<file path="src/rtl/tmds_lock_ctrl.sv">
// tmds_lock_ctrl: TMDS 3-channel lock acquisition and loss monitor; `LOCK_STATS_EN` adds lost_count
module tmds_lock_ctrl #(
  parameter int RST_CYCLES     = 16,
  parameter int VLD_TIMEOUT    = 1048576,
  parameter int RDY_TIMEOUT    = 65536,
  parameter int VERIFY_TIMEOUT = 1048576,
  parameter int CTL_RUN        = 12,
  parameter int MISMATCH_MAX   = 4
) (
  input  logic        pclk,
  input  logic        reset,
  input  logic [2:0]  ch_vld,
  input  logic [2:0]  ch_rdy,
  input  logic [2:0]  ch_ctl_vld,
  input  logic [2:0]  ch_de,
  input  logic        force_relock,
  output logic        chan_reset,
  output logic        locked,
  output logic        lock_lost,
  output logic [7:0]  retry_cnt,
  output logic [2:0]  state,
  output logic [15:0] lost_count
);
  localparam int RW = $clog2(CTL_RUN + 1);
  localparam int MW = $clog2(MISMATCH_MAX + 1);
  typedef enum logic [2:0] {
    RESET_HOLD = 3'd0,
    WAIT_VLD   = 3'd1,
    WAIT_RDY   = 3'd2,
    VERIFY     = 3'd3,
    LOCKED     = 3'd4
  } state_t;
  state_t cur, nxt;
  logic [23:0] timer;
  logic [RW-1:0] run, run_nxt;
  logic [MW-1:0] mm, mm_nxt;
  logic link_ok;
  assign state = cur;
  // next state: success beats timeout, force_relock beats everything outside RESET_HOLD
  always_comb begin
    link_ok = (&ch_vld) && (&ch_rdy);
    run_nxt = (ch_ctl_vld == 3'b111) ? run + 1'b1 : '0;
    mm_nxt = (ch_de != 3'b000 && ch_de != 3'b111) ? mm + 1'b1 : '0;
    nxt = cur;
    case (cur)
      RESET_HOLD: nxt = (timer == 24'(RST_CYCLES - 1)) ? WAIT_VLD : RESET_HOLD;
      WAIT_VLD:   nxt = (&ch_vld) ? WAIT_RDY : (timer == 24'(VLD_TIMEOUT - 1)) ? RESET_HOLD : WAIT_VLD;
      WAIT_RDY:   nxt = link_ok ? VERIFY : !(&ch_vld) ? RESET_HOLD :
                        (timer == 24'(RDY_TIMEOUT - 1)) ? RESET_HOLD : WAIT_RDY;
      VERIFY:     nxt = !link_ok ? RESET_HOLD : (run_nxt == RW'(CTL_RUN)) ? LOCKED :
                        (timer == 24'(VERIFY_TIMEOUT - 1)) ? RESET_HOLD : VERIFY;
      LOCKED:     nxt = (!link_ok || mm_nxt == MW'(MISMATCH_MAX)) ? RESET_HOLD : LOCKED;
      default:    nxt = RESET_HOLD;
    endcase
    if (force_relock && cur != RESET_HOLD) nxt = RESET_HOLD;
  end
  // state, timer, run/mismatch counters and registered outputs derived from the next state
  always_ff @(posedge pclk) begin
    if (reset) begin
      cur <= RESET_HOLD;
      timer <= '0;
      run <= '0;
      mm <= '0;
      chan_reset <= 1'b1;
      locked <= 1'b0;
      lock_lost <= 1'b0;
      retry_cnt <= '0;
    end else begin
      cur <= nxt;
      timer <= (nxt != cur) ? '0 : timer + 1'b1;
      run <= (cur == VERIFY && nxt == VERIFY) ? run_nxt : '0;
      mm <= (cur == LOCKED && nxt == LOCKED) ? mm_nxt : '0;
      chan_reset <= nxt == RESET_HOLD;
      locked <= nxt == LOCKED;
      lock_lost <= cur == LOCKED && nxt != LOCKED;
      if (nxt == RESET_HOLD && cur != RESET_HOLD && retry_cnt != 8'hff) retry_cnt <= retry_cnt + 1'b1;
    end
  end
`ifdef LOCK_STATS_EN
  // saturating count of LOCKED exits
  always_ff @(posedge pclk) begin
    if (reset) lost_count <= '0;
    else if (cur == LOCKED && nxt != LOCKED && lost_count != 16'hffff) lost_count <= lost_count + 1'b1;
  end
`else
  assign lost_count = '0;
`endif
endmodule

</file>
<file path="config.mk">
export PLATFORM = ihp-sg13g2
export DESIGN_NAME = tmds_lock_ctrl
export DESIGN_NICKNAME = d
export VERILOG_FILES = /design/src/rtl/tmds_lock_ctrl.sv
export SDC_FILE = /design/constraint.sdc
export NUM_CORES = 1
export LEC_CHECK = 0
export BUFFER_PORTS_ARGS = -buffer_cell sg13g2_buf_2
export CORE_MARGIN = 25
export CORE_UTILIZATION = 45
export CTS_BUF_LIST = sg13g2_buf_16
export CTS_CLUSTER_DIAMETER = 40
export CTS_CLUSTER_SIZE = 4
export DETAILED_ROUTE_END_ITERATION = 10
export GPL_TIMING_DRIVEN = 0
export PLACE_DENSITY = 0.75
export SLEW_MARGIN = 0
export SYNTH_ARGS = -nofsm -noshare
export SYNTH_HDL_FRONTEND = slang
export SYNTH_SLANG_ARGS = --single-unit
</file>
<file path="constraint.sdc">
create_clock -name pclk -period 4.6 [get_ports pclk]
set_clock_uncertainty 0.2 [all_clocks]
set_input_delay 0.92 -clock pclk [delete_from_list [all_inputs] [get_ports pclk]]
set_output_delay 0.92 -clock pclk [all_outputs]
set_load 0.02 [all_outputs]
</file>
==> impl_metrics.yaml, run 1 <==
grt:
  vias_in_the_first_global_route: 2478
  grt_max_degree: 9
  grtUsageTotal_pct: 5.69
  number_of_antenna_violations_at_the_first_check_in_global_routing: 0
  globalRouteOverflowTotal: 0
  grt_first_pass_wirelength_um: 15700
run_status:
  status: "complete, no violations"
yosys:
  netlist_instances: 325
  postSynth.topFlopCell: "sg13g2_dfrbpq_1"
  mappedNetlistArea_um2: 5040
  ys.warnings.count: 1
  postSynthAreaPerCell_um2: 15.5
  synth-seq-cells: 44
  synth_sequential_area_ratio_pct: 42.8
  synthDistinctLibCells: 33
worst_setup_path:
  rr_endpoint: "timer[21]$_SDFF_PP0_"
  worst_setup_path_end_kind: "flip-flop"
  setup.reg_to_reg.worst_slack_ps: 2280
  critical_path_peak_fanout: 8
  timing.rr.start: "state[0]$_SDFF_PP0_"
  worst_path_max_delay_cell: "sg13g2_a221oi_1"
  critical_path.cell_chain: "buf_2 -> and3_1 -> nand3_1 -> o21ai_1 -> nand3_1 -> a221oi_1 -> buf_1 -> buf_1 -> and4_1"
  critical_path_data_required_time_ps: 4440
  r2r_cells: 11
  slowest_delay_ps: 280
  critical_path_class: "in2reg"
  critPathLaunchType: "primary input"
  crit_arrival_ps: 2440
clocking:
  post_cts_setup_driven_buffer_insertion_count: 0
  holdBufCountCts: 0
  clock_tree.htree_level_count: 3
  clock_pin_slew_worst_setup_and_hold_paths_ps: 20
  cts_sinks: 44
  clk_latency_ps: 160
  clk_buf_depth: 2
  cts_root_buf: "sg13g2_buf_16"
  cts_resized: 0
  cts_tree: "built"
  cts_inserted_buffers: 9
detailed_routing:
  drc_violation_total_after_the_first_tritonroute_iteration: 140
  detailroute.via_count: 2554
  detail_route.drc_violations: 0
  post_drt_wl_per_cell_um: 22.4
  routed_wl_um: 9840
  dr.pass1.iters: 4
  vias_per_cell: 5.82
  detail-route-antenna-nets: 0
layout:
  antennaDiodeCount: 0
  multiInputGateArea_um2: 2550
  fin_nets: 452
  area_growth_from_synthesis_to_layout_pct: 24.1
  finalNonFillerCells: 439
  finish.utilization_pct: 58.3
  layout-drive-gt1-share_pct: 11.2
  seqCellArea_um2: 2160
  count_of_fill_cells_added_during_filler_insertion: 603
  postLayoutCellArea_um2: 6250
sta:
  finalCriticalPeriod_ps: 2600
  layout_worst_path_cycle_share_pct: 56.5
  rsz0062_at_grt: "no"
  timing_hold_violations_final: 0
  finalSetupViolCount: 0
  timing.slew.headroom_pct: 84.2
  transition_time_at_the_pin_with_the_least_slew_margin_ps: 396
  max_fanout_violation_count: 0
  drv_slew: 0
  maxClockFrequency_mhz: 385
  totalNegativeSetupSlack_ps: 0
flow_run:
  cap_violations: 0
floorplan:
  dieHeight_um: 156
  std_cell_rows: 27
  chipWidth_um: 156
  tap_cells: 0
  num_io_pins: 45
  starting_density_of_the_core_pct: 47.0
  die_footprint_um2: 24300
  core_um2: 10700
power_and_ir_drop:
  leakagePower_nw: 307
  max-vdd-ir-drop_uv: 1980
  powerDensity_nw_per_um2: 155
placement:
  routabilityCongestion: 0.494
  placed_cells_incl_taps: 426
  detailedPlacementHpwl_um: 7750
  placement.cell_area_um2: 5820
  io_buffer_count: 28
hold_path:
  worst_hold_end: "mm[0]$_SDFF_PP0_"
  worst_hold_startpoint: "mm[0]$_SDFF_PP0_"
  timing.hold.worst_path_depth: 1
  holdCritPathClass: "reg2reg"
[power by group]
group	switching [mW]	total, mW	internal [mW]
clock network	0.119	0.406	0.286
registers	0.00456	0.529	0.524
logic	0.0229	0.0362	0.0133
total	0.147	0.971	0.824
[cell usage after synthesis, types with 2 or more instances]
master	count	area [um2]
sg13g2_a21o_1	7	88.9
sg13g2_a21oi_1	6	54.4
sg13g2_a221oi_1	5	72.6
sg13g2_a22oi_1	7	75.9
sg13g2_and2_1	11	99.8
sg13g2_and3_1	4	50.8
sg13g2_and4_1	27	392
sg13g2_buf_1	26	189
sg13g2_buf_2	6	54.4
sg13g2_dfrbpq_1	44	2160
sg13g2_inv_1	8	43.5
sg13g2_nand2_1	30	218
sg13g2_nand3_1	24	218
sg13g2_nand3b_1	2	25.4
sg13g2_nand4_1	17	185
sg13g2_nor2_1	20	145
sg13g2_nor2b_1	10	90.7
sg13g2_nor3_1	14	127
sg13g2_nor4_1	9	98.0
sg13g2_nor4_2	2	43.5
sg13g2_o21ai_1	4	36.3
sg13g2_or2_1	3	27.2
sg13g2_or4_1	2	29.0
sg13g2_xnor2_1	22	319
sg13g2_xor2_1	7	102
[layer usage]
layer / GRT usage [%] / routed length (um)
Metal2: 15.1 / 5430
Metal3: 8.36 / 4030
Metal4: 0.0757 / 346
Metal5: 0 / 31
[final cells by class]
cell class | instances | share of cell area (%)
Multi-Input combinational cell | 237 | 40.7
Sequential cell | 44 | 34.5
Tie cell | 60 | 6.96
Clock buffer | 9 | 6.53
Timing Repair Buffer | 43 | 5.80
Buffer | 34 | 4.50
Inverter | 8 | 0.696
Clock inverter | 4 | 0.348
[flip-flops by register name, indices dropped and copies added (netlist names)]
| register | cells |
|---|---|
| retry_cnt | 8 |
| locked | 1 |
| mm | 3 |
| timer | 24 |
| run | 4 |
| state | 2 |
| lock_lost | 1 |
| chan_reset | 1 |
[cells by family after synthesis]
kind of cell | count (synthesis) | share of synthesized area, %
other | 2 | 0.288
xor gates and xnor gates | 29 | 8.35
and+or+nand+nor | 179 | 35.6
AOI/OAI and AO/OA | 29 | 6.51
buffers and inverters | 42 | 6.44
DFF | 44 | 42.8
[critical path: cells and delay by family]
kind                   cells  cell delay [ps]
buffers and inverters      3              380
and+or+nand+nor            4              660
AOI/OAI and AO/OA          2              460
[through the flow]
step | total power, mW | worst slack [ps] | hold WS (ps)
2_1_floorplan | 0.555 | 2270 | 54.3
3_3_place_gp | 0.566 | 1960 | 64.4
3_5_place_dp | 0.567 | 1860 | 74.3
4_1_cts | 0.978 | 2030 | 80.9
5_1_grt | 1.00 | 1830 | 99.9
6_report | 0.971 | 2000 | 74.4
[worst max-delay path by stage]
stage               slack [ps]                    to       from
global placement          1960  timer[16]$_SDFF_PP0_  ch_rdy[2]
detailed placement        1860  timer[21]$_SDFF_PP0_  ch_rdy[2]
floorplan                 2270  timer[11]$_SDFF_PP0_  ch_rdy[2]
finish                    2000  timer[21]$_SDFF_PP0_  ch_rdy[2]
global route              1830  timer[21]$_SDFF_PP0_  ch_rdy[2]
CTS                       2030  timer[17]$_SDFF_PP0_  ch_rdy[2]
[cells in the final DEF, fill, tap and decap left out]
cell             synthesis  final
sg13g2_nor3_1           14     14
sg13g2_a21oi_1           6      6
sg13g2_buf_8             1      1
sg13g2_xor2_1            7      7
sg13g2_nor4_1            9      9
sg13g2_nor2_1           20     20
sg13g2_or4_1             2      2
sg13g2_tiehi             1     44
sg13g2_nor2b_1          10     10
sg13g2_nand2_2           1      1
sg13g2_nor4_2            2      2
sg13g2_buf_1            26     41
sg13g2_or3_1             1      1
sg13g2_a221oi_1          5      5
sg13g2_a22oi_1           7      7
sg13g2_nand2_1          30     30
sg13g2_or2_1             3      3
sg13g2_a21o_1            7      7
sg13g2_dfrbpq_1         44     44
sg13g2_tielo             1     16
sg13g2_nand3_1          24     24
sg13g2_nand3b_1          2      2
sg13g2_o21ai_1           4      4
sg13g2_nand2b_1          1      1
sg13g2_and4_1           27     27
sg13g2_buf_4             1      1
sg13g2_inv_1             8     12
sg13g2_and3_1            4      4
sg13g2_xnor2_1          22     22
sg13g2_nand4_1          17     17
sg13g2_or3_2             1      1
sg13g2_and2_1           11     11
sg13g2_buf_16            0      9
sg13g2_buf_2             6     34
Power figures use the tool's default switching activity.
==> run 2, diff against run 1 <==
--- a/config.mk
+++ b/config.mk
@@ -5,6 +5,7 @@
 export SDC_FILE = /design/constraint.sdc
 export NUM_CORES = 1
 export LEC_CHECK = 0
+export ABC_AREA = 1
 export BUFFER_PORTS_ARGS = -buffer_cell sg13g2_buf_2
 export CORE_MARGIN = 25
 export CORE_UTILIZATION = 45
@@ -13,7 +14,7 @@
 export CTS_CLUSTER_SIZE = 4
 export DETAILED_ROUTE_END_ITERATION = 10
 export GPL_TIMING_DRIVEN = 0
-export PLACE_DENSITY = 0.75
+export PLACE_DENSITY = 0.79
 export SLEW_MARGIN = 0
 export SYNTH_ARGS = -nofsm -noshare
 export SYNTH_HDL_FRONTEND = slang
==> constraint.sdc (replaced) <==
create_clock -name pclk -period 2.3 [get_ports pclk]
set_clock_uncertainty 0.2 [all_clocks]
set_input_delay 0.46 -clock pclk [delete_from_list [all_inputs] [get_ports pclk]]
set_output_delay 0.46 -clock pclk [all_outputs]
set_load 0.02 [all_outputs]
==> run 2 against run 1 <==
Against the previous run:
- synthesized cell count is 6.5% lower
- global-route usage is 0.39 points lower
- flip-flop and latch count stayed put
- power is 97% higher
- largest power group unchanged
==> impl_metrics.yaml, run 2 <==
detailed_routing:
  drc_violation_total_after_the_first_tritonroute_iteration: 116
  post_drt_wl_per_cell_um: 19.5
  detail-route-antenna-nets: 0
  routed_wl_um: 8340
  dr.pass1.iters: 4
  vias_per_cell: 4.83
  detail_route.drc_violations: 0
  detailroute.via_count: 2068
worst_setup_path:
  r2r_cells: 18
  rr_endpoint: "timer[0]$_SDFF_PP0_"
  timing.rr.start: "timer[0]$_SDFF_PP0_"
  worst_setup_path_end_kind: "flip-flop"
  setup.reg_to_reg.worst_slack_ps: 130
  crit_arrival_ps: 2000
  critical_path_data_required_time_ps: 2120
  critPathLaunchType: "flip-flop"
  critical_path_peak_fanout: 8
  critical_path_class: "reg2reg"
clocking:
  holdBufCountCts: 0
  clock_tree.htree_level_count: 3
  cts_tree: "built"
  cts_inserted_buffers: 9
  cts_root_buf: "sg13g2_buf_16"
  clk_buf_depth: 2
  cts_sinks: 44
  clock_pin_slew_worst_setup_and_hold_paths_ps: 20
  clk_latency_ps: 160
yosys:
  yosys-top-cells-count: "45 x sg13g2_inv_1, 44 x sg13g2_dfrbpq_1, 44 x sg13g2_nand2_1"
  synth_top_cells_by_area: "sg13g2_dfrbpq_1 49%, sg13g2_nand2_1 7.2%, sg13g2_nor3_1 6.6%, sg13g2_xnor2_1 6.2%, sg13g2_inv_1 5.5%"
  postSynth.topFlopCell: "sg13g2_dfrbpq_1"
  netlist_instances: 304
  yosys.area.top_type: "sg13g2_dfrbpq_1"
  postSynthAreaPerCell_um2: 14.5
  ys.warnings.count: 1
  synth_sequential_area_ratio_pct: 48.8
  mappedNetlistArea_um2: 4420
  synth-seq-cells: 44
  synth.most_common_cell: "sg13g2_inv_1"
  proportion_of_netlist_area_held_by_the_largest_area_contributor_pct: 48.8
  synthDistinctLibCells: 25
floorplan:
  starting_density_of_the_core_pct: 47.5
  die_footprint_um2: 22200
  std_cell_rows: 25
  tap_cells: 0
  chipWidth_um: 149
  num_io_pins: 45
  core_um2: 9300
  dieHeight_um: 149
sta:
  drv_slew: 0
  finalSetupViolCount: 0
  layout_worst_path_cycle_share_pct: 94.5
  finalCriticalPeriod_ps: 2170
  max_fanout_violation_count: 0
  transition_time_at_the_pin_with_the_least_slew_margin_ps: 321
  maxClockFrequency_mhz: 460
  worst_hold_slack_ps: 82.8
  timing.slew.headroom_pct: 87.2
  timing_hold_violations_final: 0
  rsz0062_at_grt: "yes"
  totalNegativeSetupSlack_ps: 0
layout:
  regMostFlops: "timer"
  fin_nets: 441
  layout_commonest_cell: "sg13g2_inv_1"
  postLayoutCellArea_um2: 5820
  antennaDiodeCount: 0
  count_of_fill_cells_added_during_filler_insertion: 503
  commonest_non_fill_non_tap_cells_in_the_layout: "47 x sg13g2_inv_1, 44 x sg13g2_tiehi, 42 x sg13g2_dfrbpq_1"
  layout-drive-gt1-share_pct: 17.5
  area_growth_from_synthesis_to_layout_pct: 31.8
  largest_reg_flops: 24
  largestRegisters: "timer: 24 flops, retry_cnt: 8 flops, run: 4 flops"
grt:
  grt_max_degree: 9
  number_of_antenna_violations_at_the_first_check_in_global_routing: 0
  vias_in_the_first_global_route: 2124
  globalRouteOverflowTotal: 0
  grt_first_pass_wirelength_um: 13000
  grtUsageTotal_pct: 5.30
power_and_ir_drop:
  share_comb_of_total_power_pct: 3.1
  p_total_mw: 1.92
  seq_power_share_pct: 54.4
  intPower_mw: 1.63
  powerDensity_nw_per_um2: 329
  netSwitchingFraction_pct: 14.7
  max-vdd-ir-drop_uv: 2770
  switchingPower_mw: 0.282
  leakagePower_nw: 245
  proportion_of_power_drawn_by_the_clock_network_pct: 42.5
run_status:
  status: "complete, no violations"
placement:
  placement.cell_area_um2: 5130
  detailedPlacementHpwl_um: 6310
  io_buffer_count: 28
  routabilityCongestion: 0.495
hold_path:
  worst_hold_startpoint: "run[0]$_SDFF_PP0_"
  worst_hold_end: "run[0]$_SDFF_PP0_"
  timing.hold.worst_path_depth: 1
  holdCritPathClass: "reg2reg"
flow_run:
  cap_violations: 0
## run 2: metrics by stage
step	setup WS, ps	instances	util [%]
detailed placement	-614	395	55.2
CTS	4.65	421	61.1
global placement	-344	390	54.8
floorplan	95.6	362	-
global route	-38.7	428	62.6
finish	127	428	62.6
## run 2: worst max-delay path by stage
stage	start	endpoint	slack (ps)	cells after the start
floorplan	timer[0]$_SDFF_PP0_	timer[7]$_SDFF_PP0_	100	13
global placement	timer[0]$_SDFF_PP0_	timer[0]$_SDFF_PP0_	-340	13
detailed placement	timer[0]$_SDFF_PP0_	timer[22]$_SDFF_PP0_	-610	14
CTS	timer[0]$_SDFF_PP0_	timer[3]$_SDFF_PP0_	5	16
global route	timer[0]$_SDFF_PP0_	timer[12]$_SDFF_PP0_	-40	16
finish	timer[0]$_SDFF_PP0_	timer[0]$_SDFF_PP0_	130	18
## run 2: cell type report
class,count,area (um2),area share (%)
Multi-Input combinational cell,192,1880,32.2
Clock buffer,9,408,7.01
Inverter,45,249,4.27
Sequential cell,44,2160,37.1
Clock inverter,4,21.8,0.374
Tie cell,60,435,7.48
Timing Repair Buffer,53,474,8.13
Buffer,21,200,3.43
## run 2: repair_timing
action,4_1_cts,5_1_grt
setup buffers,13,7
pin swaps,9,9
gates resized for setup,9,19
cloned,0,0
endpoints found under the hold margin,0,0
setup endpoints to repair,37,32
## run 2: cell families after synthesis
family / synth area share (%)
AO/OA/AOI/OAI: 4.60
XOR/XNOR: 7.56
buffers and inverters: 10.1
flip-flops: 48.8
other: 0.329
AND/OR/NAND/NOR: 28.7
## run 2: critical path, cell delays in order (launching register included)
cell and delay (ps):
sg13g2_dfrbpq_2 200, sg13g2_nand2_2 60, sg13g2_nor3_2 100, sg13g2_nand4_1 180, sg13g2_nor3_2 130, sg13g2_nand4_1 180
sg13g2_buf_2 140, sg13g2_inv_1 60, sg13g2_nand3_1 100, sg13g2_nand2_1 50, sg13g2_nand2_1 50, sg13g2_nand2_1 40
sg13g2_nand2_2 50, sg13g2_nand2_2 40, sg13g2_xnor2_1 90, sg13g2_buf_2 100, sg13g2_buf_8 80, sg13g2_buf_4 100
sg13g2_nor3_2 110
## run 2: layer usage
metal | routed length (um) | part of all wire (%) | up-vias | global-route usage [%]
Metal1 | - | - | 1176 | -
Metal2 | 5030 | 60 | 858 | 14.6
Metal3 | 3090 | 37 | 34 | 7.49
Metal4 | 216 | 2.6 | 0 | 0
Metal5 | 0 | 0 | - | 0
## run 2: power by group through the flow
stage / registers, mW / clock network, mW / logic (mW)
floorplan: 1.05 / 0 / 0.0388
global placement: 1.05 / 0 / 0.0507
detailed placement: 1.05 / 0 / 0.0529
CTS: 1.04 / 0.827 / 0.0545
global route: 1.04 / 0.858 / 0.0682
finish: 1.04 / 0.814 / 0.0601
==> run 3, diff against run 2 <==
--- a/config.mk
+++ b/config.mk
@@ -10,11 +10,12 @@
 export CORE_MARGIN = 25
 export CORE_UTILIZATION = 45
 export CTS_BUF_LIST = sg13g2_buf_16
-export CTS_CLUSTER_DIAMETER = 40
+export CTS_CLUSTER_DIAMETER = 150
 export CTS_CLUSTER_SIZE = 4
 export DETAILED_ROUTE_END_ITERATION = 10
 export GPL_TIMING_DRIVEN = 0
-export PLACE_DENSITY = 0.79
+export PLACE_DENSITY = 0.76
+export RECOVER_POWER = 100
 export SLEW_MARGIN = 0
 export SYNTH_ARGS = -nofsm -noshare
 export SYNTH_HDL_FRONTEND = slang
==> constraint.sdc (replaced) <==
create_clock -name pclk -period 2.2 [get_ports pclk]
set_clock_uncertainty 0.2 [all_clocks]
set_input_delay 0.44 -clock pclk [delete_from_list [all_inputs] [get_ports pclk]]
set_output_delay 0.44 -clock pclk [all_outputs]
set_load 0.02 [all_outputs]
==> run 3 against run 2 <==
Against the previous run:
- cell area up 11%
- power up 5.9%
- setup slack got worse by 140 ps
- largest power group unchanged
- register-to-register slack worse by 140 ps
- via count is 13% higher
- the flow now finishes with violations (negative setup slack)
- cell count increased by 10%
- utilization rose by 6.7 points
==> impl_metrics.yaml, run 3 (synthesis results as in run 2) <==
worst_setup_path:
  worst_setup_path_end_kind: "flip-flop"
  critPathLaunchType: "flip-flop"
  critical_path_peak_fanout: 8
  critical_path_data_required_time_ps: 2040
  critical_path_class: "reg2reg"
  crit_arrival_ps: 2050
sta:
  maxClockFrequency_mhz: 452
  max_fanout_violation_count: 0
  layout_worst_path_cycle_share_pct: 101
  finalCriticalPeriod_ps: 2210
  timing.slew.headroom_pct: 84.9
  timing_hold_violations_final: 0
  rsz0062_at_grt: "yes"
  transition_time_at_the_pin_with_the_least_slew_margin_ps: 378
  drv_slew: 0
  final_critical_path_setup_slack_ps: -12.3
  finalSetupViolCount: 6
  totalNegativeSetupSlack_ps: -39.9
detailed_routing:
  dr.pass1.iters: 4
  detailroute.via_count: 2330
  post_drt_wl_per_cell_um: 19.8
  routed_wl_um: 9350
  detail_route.drc_violations: 0
  vias_per_cell: 4.95
  detail-route-antenna-nets: 0
  routed-wl-metal3_um: 3210
  metal4WireLength_um: 324
  drc_violation_total_after_the_first_tritonroute_iteration: 165
  drt-metal2-wl_um: 5790
layout:
  fin_nets: 481
  commonest_non_fill_non_tap_cells_in_the_layout: "83 x sg13g2_buf_1, 49 x sg13g2_inv_1, 44 x sg13g2_tiehi"
  layout_commonest_cell: "sg13g2_buf_1"
  antennaDiodeCount: 0
  count_of_fill_cells_added_during_filler_insertion: 451
  regMostFlops: "timer"
  largest_reg_flops: 24
  largestRegisters: "timer: 24 flops, retry_cnt: 8 flops, run: 4 flops"
  layout-drive-gt1-share_pct: 18.5
  finalNonFillerCells: 471
  area_growth_from_synthesis_to_layout_pct: 45.8
floorplan:
  num_io_pins: 45
  die_footprint_um2: 22200
  chipWidth_um: 149
  std_cell_rows: 25
  core_um2: 9300
  tap_cells: 0
  dieHeight_um: 149
  starting_density_of_the_core_pct: 47.5
grt:
  grt_max_degree: 9
  number_of_antenna_violations_at_the_first_check_in_global_routing: 0
  grt_first_pass_wirelength_um: 14500
  grtUsageTotal_pct: 5.95
  vias_in_the_first_global_route: 2304
  globalRouteOverflowTotal: 0
placement:
  routabilityCongestion: 0.490
  io_buffer_count: 28
  placed_cells_incl_taps: 395
  detailedPlacementHpwl_um: 6190
run_status:
  status: "complete, but fails checks"
  violations_in_the_final_reports: "negative setup slack"
clocking:
  cts_tree: "built"
  cts_root_buf: "sg13g2_buf_16"
  clk_latency_ps: 160
  cts_sinks: 44
  clk_buf_depth: 2
  cts_inserted_buffers: 9
  clock_pin_slew_worst_setup_and_hold_paths_ps: 20
  clock_tree.htree_level_count: 3
hold_path:
  holdCritPathClass: "reg2reg"
power_and_ir_drop:
  max-vdd-ir-drop_uv: 9560
  leakagePower_nw: 218
  powerDensity_nw_per_um2: 315
flow_run:
  cap_violations: 0
## run 3: changes by cell type in the layout (fill, tap and decap cells not counted), sizes merged
cell  delta
buf     +40
inv      +3
## run 3: area by class of cell
| type | count | area [um2] | area share (%) |
|---|---|---|---|
| multi-input cells | 192 | 2020 | 31.4 |
| clock buffers | 9 | 408 | 6.34 |
| tie cells | 60 | 435 | 6.76 |
| flip-flops and latches | 44 | 2160 | 33.5 |
| repair buffers | 93 | 911 | 14.1 |
| plain buffers | 21 | 218 | 3.38 |
| inverters | 45 | 250 | 3.89 |
| clock inverters | 7 | 38.1 | 0.591 |
## run 3: stage by stage
step	hold WS (ps)	utilization, %	setup WS (ps)	power [mW]	area, um2
2_1_floorplan	50.0	-	4.81	1.14	4840
3_3_place_gp	61.8	54.8	-412	1.15	5090
3_5_place_dp	72.1	55.2	-699	1.15	5130
4_1_cts	85.7	66.8	-15.1	2.03	6210
5_1_grt	104	69.3	-171	2.08	6440
6_report	81.9	69.3	-12.3	2.03	6440
## run 3: timing repair
action,4_1_cts,5_1_grt
setup endpoints to repair,39,36
setup buffers,55,14
hold buffers,0,0
resized for setup,36,27
pin swaps,13,13
## run 3: per-layer routing
layer | vias up | global-route usage, % | part of all wire (%)
Metal5 | - | 0 | 0.31
Metal4 | 2 | 0 | 3.5
Metal3 | 53 | 7.92 | 34
Metal2 | 1014 | 17.0 | 62
Metal1 | 1261 | - | -
## run 3: worst max-delay path, stage by stage, from the launching register on
cell             delay (ps)
sg13g2_dfrbpq_2         190
sg13g2_nand2_2           60
sg13g2_nor3_2           100
sg13g2_nand4_1          180
sg13g2_nor3_2           110
sg13g2_buf_1            100
sg13g2_nand4_1          100
sg13g2_buf_4            120
sg13g2_nor3_2            90
sg13g2_nand3_1          160
sg13g2_nand2_2           60
sg13g2_nand2_2           70
sg13g2_nand2_2           50
sg13g2_xnor2_1          100
sg13g2_nand2_2          130
sg13g2_buf_8            120
sg13g2_buf_16            80
sg13g2_nor3_2            80
## run 3: power by group
| group | internal [mW] | switching (mW) |
|---|---|---|
| combinational | 0.0333 | 0.0460 |
| sequential | 1.09 | 0.00169 |
| clock | 0.603 | 0.257 |
## run 3: final timing paths
| path | start | endpoint | slack, ps | depth (start not counted) |
|---|---|---|---|---|
| setup / recovery | timer[0]$_SDFF_PP0_ | timer[18]$_SDFF_PP0_ | -10 | 17 |
| setup reg to reg | timer[0]$_SDFF_PP0_ | timer[18]$_SDFF_PP0_ | -10 | 17 |
| hold reg to reg | run[0]$_SDFF_PP0_ | run[0]$_SDFF_PP0_ | 80 | 1 |
| hold / removal | run[0]$_SDFF_PP0_ | run[0]$_SDFF_PP0_ | 80 | 1 |
